--- config.mk ---
export PLATFORM = ihp-sg13g2
export DESIGN_NAME = ring_counter_mon
export DESIGN_NICKNAME = d
export VERILOG_FILES = /design/src/rtl/ring_counter_mon_pkg.sv /design/src/rtl/ring_counter_mon_onehot_rotate.sv /design/src/rtl/ring_counter_mon.sv
export SDC_FILE = /design/constraint.sdc
export NUM_CORES = 1
export LEC_CHECK = 0
export BUFFER_PORTS_ARGS = -buffer_cell sg13g2_buf_2
export CELL_PAD_IN_SITES_DETAIL_PLACEMENT = 0
export CELL_PAD_IN_SITES_GLOBAL_PLACEMENT = 2
export CORE_AREA = 20 20 83 86
export CTS_BUF_LIST = sg13g2_buf_8
export CTS_CLUSTER_SIZE = 4
export DETAILED_ROUTE_END_ITERATION = 10
export DIE_AREA = 0 0 103 106
export MAX_ROUTING_LAYER = Metal4
export PLACE_DENSITY_LB_ADDON = 0.25
export SLEW_MARGIN = 30
export SYNTH_ARGS = -nofsm -noshare
export SYNTH_HDL_FRONTEND = slang
export SYNTH_SLANG_ARGS = --single-unit
--- constraint.sdc ---
create_clock -name clk -period 1.1 [get_ports clk]
set_input_delay 0.055 -clock clk [delete_from_list [all_inputs] [get_ports clk]]
set_output_delay 0.055 -clock clk [all_outputs]
set_load 0.1 [all_outputs]
--- src/rtl/ring_counter_mon_pkg.sv ---
// Shared constants and helpers for the one-hot ring counter and its monitors.
package ring_pkg;

    localparam logic DIR_UP   = 1'b0;
    localparam logic DIR_DOWN = 1'b1;

    // Index width that never collapses to zero bits.
    function automatic int clog2_min1(input int n);
        return (n <= 2) ? 1 : $clog2(n);
    endfunction

    function automatic logic onehot_chk(input logic [63:0] vec);
        return ($countones(vec) == 1);
    endfunction

endpackage

--- src/rtl/ring_counter_mon_onehot_rotate.sv ---
// Combinational rotate of a one-hot vector by a fixed stride, up (toward MSB) or down.
module onehot_rotate
    import ring_pkg::*;
#(
    parameter int WIDTH = 3,
    parameter int STEP  = 1
) (
    input  logic [WIDTH-1:0] vec,
    input  logic             dir,
    output logic [WIDTH-1:0] rot
);

    always_comb begin
        if (dir == DIR_UP) begin
            rot = (vec << STEP) | (vec >> (WIDTH - STEP));
        end else begin
            rot = (vec >> STEP) | (vec << (WIDTH - STEP));
        end
    end

endmodule

--- src/rtl/ring_counter_mon.sv ---
// One-hot ring counter with stride, direction, load, saturating wrap count
// and sticky safety monitor.
module ring_counter_mon
    import ring_pkg::*;
#(
    parameter int  WIDTH    = 3,
    parameter int  INIT_POS = 1,
    parameter int  STEP     = 1,
    parameter int  WRAP_W   = 4,
    localparam int PW       = clog2_min1(WIDTH)
) (
    input  logic              clk,
    input  logic              reset,
    input  logic              en,
    input  logic              dir,
    input  logic              load,
    input  logic [PW-1:0]     load_pos,
    output logic [WIDTH-1:0]  state,
    output logic [PW-1:0]     pos,
    output logic              wrap,
    output logic [WRAP_W-1:0] wrap_cnt,
    output logic              z1,
    output logic              err
);

    localparam logic [PW:0] W_EXT = (PW+1)'(WIDTH);
    localparam logic [PW:0] S_EXT = (PW+1)'(STEP);

    logic [PW:0]      pos_ext;
    logic [PW:0]      up_sum;
    logic [PW:0]      nxt_pos;
    logic             nxt_wrap;
    logic             load_ok;
    logic [WIDTH-1:0] rot;

    onehot_rotate #(.WIDTH(WIDTH), .STEP(STEP)) u_rot (
        .vec (state),
        .dir (dir),
        .rot (rot)
    );

    assign pos_ext = {1'b0, pos};
    assign up_sum  = pos_ext + S_EXT;
    assign load_ok = ({1'b0, load_pos} < W_EXT);
    assign z1      = &state;

    // Modular step done as compare plus one correction, one extra bit of headroom.
    always_comb begin
        nxt_pos  = pos_ext;
        nxt_wrap = 1'b0;
        if (dir == DIR_UP) begin
            if (up_sum >= W_EXT) begin
                nxt_pos  = up_sum - W_EXT;
                nxt_wrap = 1'b1;
            end else begin
                nxt_pos = up_sum;
            end
        end else begin
            if (pos_ext < S_EXT) begin
                nxt_pos  = pos_ext + W_EXT - S_EXT;
                nxt_wrap = 1'b1;
            end else begin
                nxt_pos = pos_ext - S_EXT;
            end
        end
    end

    always_ff @(posedge clk or negedge reset) begin
        if (!reset) begin
            state    <= WIDTH'(1) << INIT_POS;
            pos      <= PW'(INIT_POS);
            wrap     <= 1'b0;
            wrap_cnt <= '0;
            err      <= 1'b0;
        end else begin
            wrap <= 1'b0;
            if (!onehot_chk(64'(state))) begin
                err <= 1'b1;
            end
            if (load) begin
                if (load_ok) begin
                    state <= WIDTH'(1) << load_pos;
                    pos   <= load_pos;
                end else begin
                    err <= 1'b1;
                end
            end else if (en) begin
                state <= rot;
                pos   <= nxt_pos[PW-1:0];
                wrap  <= nxt_wrap;
                if (nxt_wrap && (wrap_cnt != '1)) begin
                    wrap_cnt <= wrap_cnt + WRAP_W'(1);
                end
            end
        end
    end

endmodule

==> results.toml, run 1 <==
[synthesis]
synth.most_common_cell = "dfrbpq_1"
yosys.area.top_type_share_pct = 45.5
ys_top_cells_by_area = "dfrbpq_1 (45%), o21ai_1 (6.9%), nand2b_1 (6.1%)"
seq_area_frac_synth_pct = 45.5
synth_top_area_cell = "dfrbpq_1"
synth_area_per_cell_um2 = 15.6
syn-cell-area_um2 = 1180
synth_ff_type = "dfrbpq_1"
yosysWarnings = 1
syn_nets = 83
ys_types = 26
synthTopCellsByCount = "dfrbpq_1 (11), o21ai_1 (9), nand2_1 (8), nand2b_1 (8), nand3_1 (6)"
synth_cells = 76
ys_seq_elements = 11

[global_route]
grt_pass1_wl_um = 3730
grt_pass1_vias = 594
track_usage_pct = 4.44
antenna_found_initial = 0
gr-total-overflow = 0
grt_max_degree = 9

[sta]
post-route-period-util_pct = 78.6
rsz0062_at_grt = "no"
fmax_ghz = 1.16
tns_ns = 0
slew_violations = 0
hold_viol_final = 0
fin_worst_skew_ns = 0.000791
setup_viol = 0
worst_slew_margin_rel_pct = 91.3
drv_fanout = 0
tightest_slew_ns = 0.219
fin_crit_ns = 0.865

[clock_tree]
cts_tree = "built"
clock_sinks = 11
clkTransAtPathRegs_ns = 0.03
postCtsSetupRepairBufs = 0
ctsHoldBuffers = 0
clk_latency_ns = 0.13
clk_path_buf_depth = 2
htree_levels = 1
cts-root-buf = "buf_8"
cts_resized = 0
cts_made_buffers = 3

[routing]
drcViolationCount = 0
detail_route.wirelength_um = 2290
top_layer = "Metal4"
ant_nets = 0
drt-pass1-iter-count = 3
drt_iter0_drc = 22
drt-wirelength-per-cell_um = 22.9
wl_metal3_um = 893
wl_metal4_um = 14
vias_per_cell = 5.65
via_count = 565
metal2_length_um = 1380

[setup_path]
start_kind = "register"
cp-end-kind = "register"
required_ns = 1.11
crit_fanout = 8
cp.arrival_ns = 0.87
crit_type = "reg -> reg"
cpPeakStageDelay_ns = 0.21
cp_cell_sequence = "nand3b_1 -> a21oi_2 -> and2_2 -> mux2_1"
crit_slowest_cell = "dfrbpq_2"

[die]
dieArea_um2 = 10900
die_width_um = 103
tap_cells = 0
rows = 16
die_y_um = 106
initial_core_util_pct = 31.4
ioPinCount = 19
core_um2 = 3770

[layout]
antennaDiodeCount = 0
nets = 108
drive_above_1_share_pct = 27.0
instances_no_fill = 100
syn2layout_area_growth_pct = 19.6

[power_and_ir_drop]
power_density_nw_per_um2 = 1120
irDropWorstVdd_v = 0.00372
p_leak_nw = 152

[min_path]
min_path_type = "in -> reg"

[placed_design]
post-dp-hpwl_um = 1800
gp_congestion = 0.613
place_inst = 96
portBuffers = 18

[flow_run]
drv_cap = 0

[status]
outcome = "completed"
-- final cells by class --
cell class              instances  area [um^2]
clock buffers                   3         70.8
repair buffers                 23          200
flip-flops and latches         11          541
multi-input cells              58          579
inverters                       4         21.8
clock inverters                 1         5.44
fillers                       252         2360
-- power by group --
| group | internal, W | switching [W] |
|---|---|---|
| logic | 0.000143 | 0.000416 |
| registers | 0.000653 | 0.0000676 |
| clock network | 0.000204 | 0.000102 |
-- per-stage QoR --
stage / hold slack [ns] / util [%] / setup slack [ns] / cell area (um^2) / total power (W)
after floorplan: 0.152 / - / 0.0416 / 1190 / 0.00117
after global placement: 0.243 / 35.5 / 0.259 / 1340 / 0.00129
after detailed placement: 0.241 / 35.5 / 0.249 / 1340 / 0.00129
after CTS: 0.106 / 37.5 / 0.231 / 1420 / 0.00160
after global routing: 0.134 / 37.5 / 0.172 / 1420 / 0.00165
final: 0.109 / 37.5 / 0.235 / 1420 / 0.00159
-- cells by family after synthesis --
kind of cell           share of synthesized area [%]
AO/OA/AOI/OAI                                   15.3
XOR/XNOR                                        1.23
buffers and inverters                           5.67
flip-flops                                      45.5
multiplexers                                    4.75
AND/OR/NAND/NOR                                 27.6
-- per-layer routing --
metal	track usage [%]	vias to the layer above
Metal5	-	-
Metal3	4.34	4
Metal4	0	0
Metal1	-	319
Metal2	9.01	242
-- cells in the final DEF, fill, tap and decap left out --
cell,instances
nand3_1,6
mux2_2,1
dfrbpq_1,10
mux2_1,2
and2_2,1
nand3b_1,1
nand2_1,8
nor2_1,2
dfrbpq_2,1
and3_1,1
a21oi_1,4
nand2b_1,8
a21o_1,3
a22oi_1,1
a21oi_2,1
nor2b_1,1
o21ai_1,9
buf_2,18
nor3_1,3
or2_2,1
buf_1,5
inv_1,5
nand4_1,1
buf_8,3
and2_1,2
xnor2_1,1
nand2b_2,1
-- worst paths after layout --
check / start / end / depth (start not counted) / slack (ns)
min in group asynchronous: reset / wrap_cnt[3] / 1 / 0.14
worst min-delay path: load / pos[1] / 2 / 0.11
max in group asynchronous: reset / state[1] / 2 / 0.70
worst max register to register: pos[1] / wrap_cnt[1] / 4 / 0.23
worst max-delay path: pos[1] / wrap_cnt[1] / 4 / 0.23
worst min register to register: err / err / 2 / 0.31
-- state kept, by name (all words and copies together), names as in the netlist --
name,count
err,1
pos,2
state,3
wrap,1
wrap_cnt,4
-- worst max-delay path: cells and delay by family (launching register included) --
kind,cells,cell delay (ns)
DFF,1,0.21
AOI/OAI and AO/OA,1,0.11
and+or+nand+nor,2,0.27
muxes,1,0.16
(Power assumes the default switching activity.)
==> run 2, diff against run 1 <==
Clock period 1.1 ns to 0.8 ns, I/O delays scaled along.
==> run 2 against run 1 <==
Against the previous run: the flow now finishes with violations (negative setup slack); wire length rose by 1.8%; combinational power rose by 43%; clock power increased by 37%; utilization up 2.0 points; power increased by 40%; non-clock buffer count up 7; clock skew is 0.00075 ns higher; sequential cell count unchanged; setup slack got worse by 0.24 ns; critical path depth unchanged; sequential power is 38% higher; worst hold slack gained 0.028 ns; critical path type unchanged; critical endpoint unchanged; largest cell class unchanged; highest routed layer unchanged.
==> results.toml, run 2 (synthesis gave the netlist of run 1 again) <==
[routing]
detail_route.wirelength_um = 2330
drt-pass1-iter-count = 5
via_count = 602
drt-wirelength-per-cell_um = 21.7
ant_nets = 0
vias_per_cell = 5.63
drcViolationCount = 0
drt_iter0_drc = 32

[clock_tree]
htree_levels = 1
clk_path_buf_depth = 2
cts_made_buffers = 3
clk_latency_ns = 0.13
clkTransAtPathRegs_ns = 0.03
cts_tree = "built"
cts-root-buf = "buf_8"
clock_sinks = 11

[layout]
layout_commonest_cell = "buf_2"
layout_common_cells = "buf_2 (19), buf_1 (10), o21ai_1 (9)"
top_register = "wrap_cnt"
nets = 115
fin_util_pct = 39.6
reg_top3 = "wrap_cnt (4), state (3), pos (2)"
postLayoutCellArea_um2 = 1490
nFillCells = 258
antennaDiodeCount = 0
syn2layout_area_growth_pct = 26.0
largest_reg_flops = 4
drive_above_1_share_pct = 34.6

[global_route]
grt_pass1_wl_um = 3840
grt_max_degree = 9
grt_pass1_vias = 624
track_usage_pct = 4.44
antenna_found_initial = 0
gr-total-overflow = 0

[power_and_ir_drop]
irDropWorstVdd_v = 0.0164
p_leak_nw = 148
power_density_nw_per_um2 = 1480

[setup_path]
cp.arrival_ns = 0.82
cp_cell_sequence = "nand3b_1 -> a21oi_2 -> and2_2 -> mux2_1"
r2r_slack_ns = -0.009
start_kind = "register"
crit_type = "reg -> reg"
r2r_start = "pos[1]"
cpPeakStageDelay_ns = 0.18
crit_slowest_cell = "dfrbpq_2"
required_ns = 0.81
reg2reg_depth = 4
crit_fanout = 4
cp-end-kind = "register"
r2r_end = "wrap_cnt[1]"

[sta]
hold_viol_final = 0
post-route-period-util_pct = 101
fin_crit_ns = 0.809
tightest_slew_ns = 0.216
fmax_ghz = 1.24
tns_ns = -0.00868
setup_viol = 1
worst_slew_margin_rel_pct = 91.4
fin_worst_skew_ns = 0.00154
drv_fanout = 0
rsz0062_at_grt = "yes"
setup_ws_ns = -0.00868
slew_violations = 0

[status]
outcome = "complete, but fails checks"
violations = "negative setup slack"

[die]
initial_core_util_pct = 31.4
ioPinCount = 19
dieArea_um2 = 10900
core_um2 = 3770
die_y_um = 106
rows = 16
tap_cells = 0
die_width_um = 103

[flow_run]
drv_cap = 0

[placed_design]
post-dp-hpwl_um = 1820
gp_congestion = 0.620
placedInstanceArea_um2 = 1390
portBuffers = 18
dp_slack_ns = -0.0112

[min_path]
min_path_type = "in -> reg"
whs_endpoint = "wrap"
hp-start = "dir"
hold_depth = 3
[run 2: cell count changes in the layout (fill, tap and decap cells not counted), sizes merged]
cell  change
buf       +7
[run 2: cell type report]
type,instances,area [um^2],area share [%]
Inverter,4,25.4,1.70
Timing Repair Buffer,30,259,17.4
Clock inverter,1,5.44,0.365
Clock buffer,3,70.8,4.74
Multi-Input combinational cell,58,584,39.1
Sequential cell,11,548,36.7
[run 2: worst max path at each step]
stage / startpoint / end / slack (ns)
3_3_place_gp: pos[1] / wrap_cnt[1] / 0.002
5_1_grt: pos[1] / wrap_cnt[0] / -0.06
2_1_floorplan: pos[1] / wrap_cnt[1] / -0.18
6_report: pos[1] / wrap_cnt[1] / -0.009
3_5_place_dp: pos[1] / wrap_cnt[1] / -0.01
4_1_cts: pos[1] / wrap_cnt[1] / -0.002
[run 2: through the flow]
stage          instances  hold WS (ns)  total power [W]
2_1_floorplan         76         0.137          0.00162
3_3_place_gp         101         0.272          0.00180
3_5_place_dp         101         0.276          0.00180
4_1_cts              106         0.134          0.00223
5_1_grt              107         0.150          0.00231
6_report             107         0.137          0.00221
[run 2: report_power, final]
| group | switching, W | internal (W) | total (W) |
|---|---|---|---|
| registers | 0.0000834 | 0.000911 | 0.000995 |
| logic | 0.000587 | 0.000212 | 0.000800 |
| clock network | 0.000139 | 0.000280 | 0.000419 |
| total | 0.000809 | 0.00140 | 0.00221 |
[run 2: repair_timing]
action                     4_1_cts  5_1_grt
gates resized for setup          0        3
pin swaps                        2        3
hold endpoints to repair         0        0
hold buffers                     0        0
setup buffers                    1        1
setup endpoints to repair        1        7
[run 2: per-layer routing]
layer,wire (um),global-route usage (%),share of wire [%],up-vias
Metal1,-,-,-,329
Metal3,982,4.34,42,10
Metal4,39,0,1.7,0
Metal5,0,-,0,-
Metal2,1300,9.01,56,263
[run 2: critical path, delay by kind of cell (launching register included)]
family	cells	cell delay, ns
compound gates	1	0.10
mux	1	0.15
simple gates	2	0.25
flops	1	0.18
==> run 3, diff against run 2 <==
Clock period 0.8 ns to 0.9 ns, I/O delays scaled along.
==> run 3 against run 2 <==
Against the previous run: the flow now finishes without violations; largest cell class unchanged; first-iteration DRC count fell by 34%; highest routed layer unchanged; sequential cell count is the same; critical path type unchanged; clock power is 12% lower; final cell count down 4.7%; critical path depth unchanged; worst hold slack got worse by 0.036 ns.
==> results.toml, run 3 (synthesis gave the netlist of run 1 again) <==
[setup_path]
cp.arrival_ns = 0.85
crit_end = "wrap_cnt[1]"
r2r_start = "pos[1]"
crit_fanout = 4
cpPeakStageDelay_ns = 0.19
r2r_slack_ns = 0.06
cp_cell_sequence = "nand3b_1 -> a21oi_2 -> and2_2 -> mux2_1"
crit_start = "pos[1]"
crit_type = "reg -> reg"
cp-end-kind = "register"
reg2reg_depth = 4
required_ns = 0.91
crit_slowest_cell = "dfrbpq_2"
r2r_end = "wrap_cnt[1]"
start_kind = "register"

[clock_tree]
clkTransAtPathRegs_ns = 0.03
clk_latency_ns = 0.12
htree_levels = 1
cts-root-buf = "buf_8"
postCtsSetupRepairBufs = 0
cts_tree = "built"
cts_resized = 0
ctsHoldBuffers = 0
cts_made_buffers = 3
clock_sinks = 11
clk_path_buf_depth = 2

[layout]
instances_no_fill = 102
syn2layout_area_growth_pct = 21.7
layout_commonest_cell = "buf_2"
drive_above_1_share_pct = 33.3
antennaDiodeCount = 0
reg_top3 = "wrap_cnt (4), state (3), pos (2)"
top_register = "wrap_cnt"
layout_common_cells = "buf_2 (18), o21ai_1 (9), nand2b_1 (8), nand2_1 (8), buf_1 (7)"
nFillCells = 256
largest_reg_flops = 4
nets = 110

[sta]
slew_violations = 0
setup_ws_ns = 0.0580
setup_viol = 0
hold_viol_final = 0
worst_slew_margin_rel_pct = 91.3
tightest_slew_ns = 0.219
fin_crit_ns = 0.842
rsz0062_at_grt = "no"
fin_worst_skew_ns = 0.000684
hold_ws_ns = 0.102
post-route-period-util_pct = 93.6
fmax_ghz = 1.19
drv_fanout = 0

[global_route]
track_usage_pct = 4.34
antenna_found_initial = 0
grt_max_degree = 9
gr-total-overflow = 0
grt_pass1_wl_um = 3760
grt_pass1_vias = 618

[routing]
via_count = 571
metal2_length_um = 1260
drt_iter0_drc = 21
drt-wirelength-per-cell_um = 22.4
drcViolationCount = 0
ant_nets = 0
wl_metal4_um = 6
top_layer = "Metal4"
drt-pass1-iter-count = 4
vias_per_cell = 5.60
wl_metal3_um = 1020
detail_route.wirelength_um = 2280

[power_and_ir_drop]
p_leak_nw = 151
power_density_nw_per_um2 = 1360
total_power_w = 0.00196
irDropWorstVdd_v = 0.00594

[placed_design]
post-dp-hpwl_um = 1840
dp_slack_ns = 0.0680
gp_congestion = 0.640
place_inst = 98
portBuffers = 18

[die]
die_width_um = 103
rows = 16
tap_cells = 0
ioPinCount = 19
core_um2 = 3770
die_y_um = 106
initial_core_util_pct = 31.4
dieArea_um2 = 10900

[min_path]
min_path_type = "in -> reg"

[flow_run]
drv_cap = 0

[status]
outcome = "completed"
## run 3: cell count changes in the layout (fill, tap and decap cells not counted)
cell,before,now
buf_4,1,0
buf_2,19,18
buf_1,10,7
a21oi_2,2,1
a21oi_1,3,4
## run 3: power by group
| part | internal (W) | total (W) | switching [W] |
|---|---|---|---|
| Combinational | 0.000180 | 0.000697 | 0.000517 |
| Clock | 0.000249 | 0.000369 | 0.000120 |
| Sequential | 0.000810 | 0.000890 | 0.0000796 |
## run 3: per-stage QoR
stage                     TNS, ns  instance area, um^2  utilization (%)
after floorplan            -0.165                 1200                -
after global placement          0                 1370             36.2
after detailed placement        0                 1370             36.2
after CTS                       0                 1440             38.2
after global routing            0                 1440             38.2
final                           0                 1440             38.2
## run 3: layout make-up
class / instances / area [um^2] / area share (%)
multi-input combinational: 58 / 579 / 40.1
sequential: 11 / 548 / 38.0
timing repair buffer: 25 / 214 / 14.8
clock buffer: 3 / 70.8 / 4.91
inverter: 4 / 25.4 / 1.76
clock inverter: 1 / 5.44 / 0.377
## run 3: worst min path at each step
| stage | start | to | slack, ns | cells past startpoint |
|---|---|---|---|---|
| floorplan | reset | err | 0.14 | 0 |
| finish | load | pos[1] | 0.10 | 2 |
| global placement | load | pos[1] | 0.23 | 2 |
| CTS | load | pos[1] | 0.1 | 2 |
| global route | load | pos[1] | 0.13 | 2 |
| detailed placement | load | pos[1] | 0.23 | 2 |
## run 3: worst max-delay path, delay by kind of cell (launching register included)
| family | cells | cell delay, ns |
|---|---|---|
| muxes | 1 | 0.15 |
| and+or+nand+nor | 2 | 0.27 |
| AOI/OAI and AO/OA | 1 | 0.12 |
| DFF | 1 | 0.19 |
## run 3: per-layer routing
metal	track usage, %	vias up
Metal2	8.00	244
Metal4	0	0
Metal5	-	-
Metal1	-	325
Metal3	4.84	2
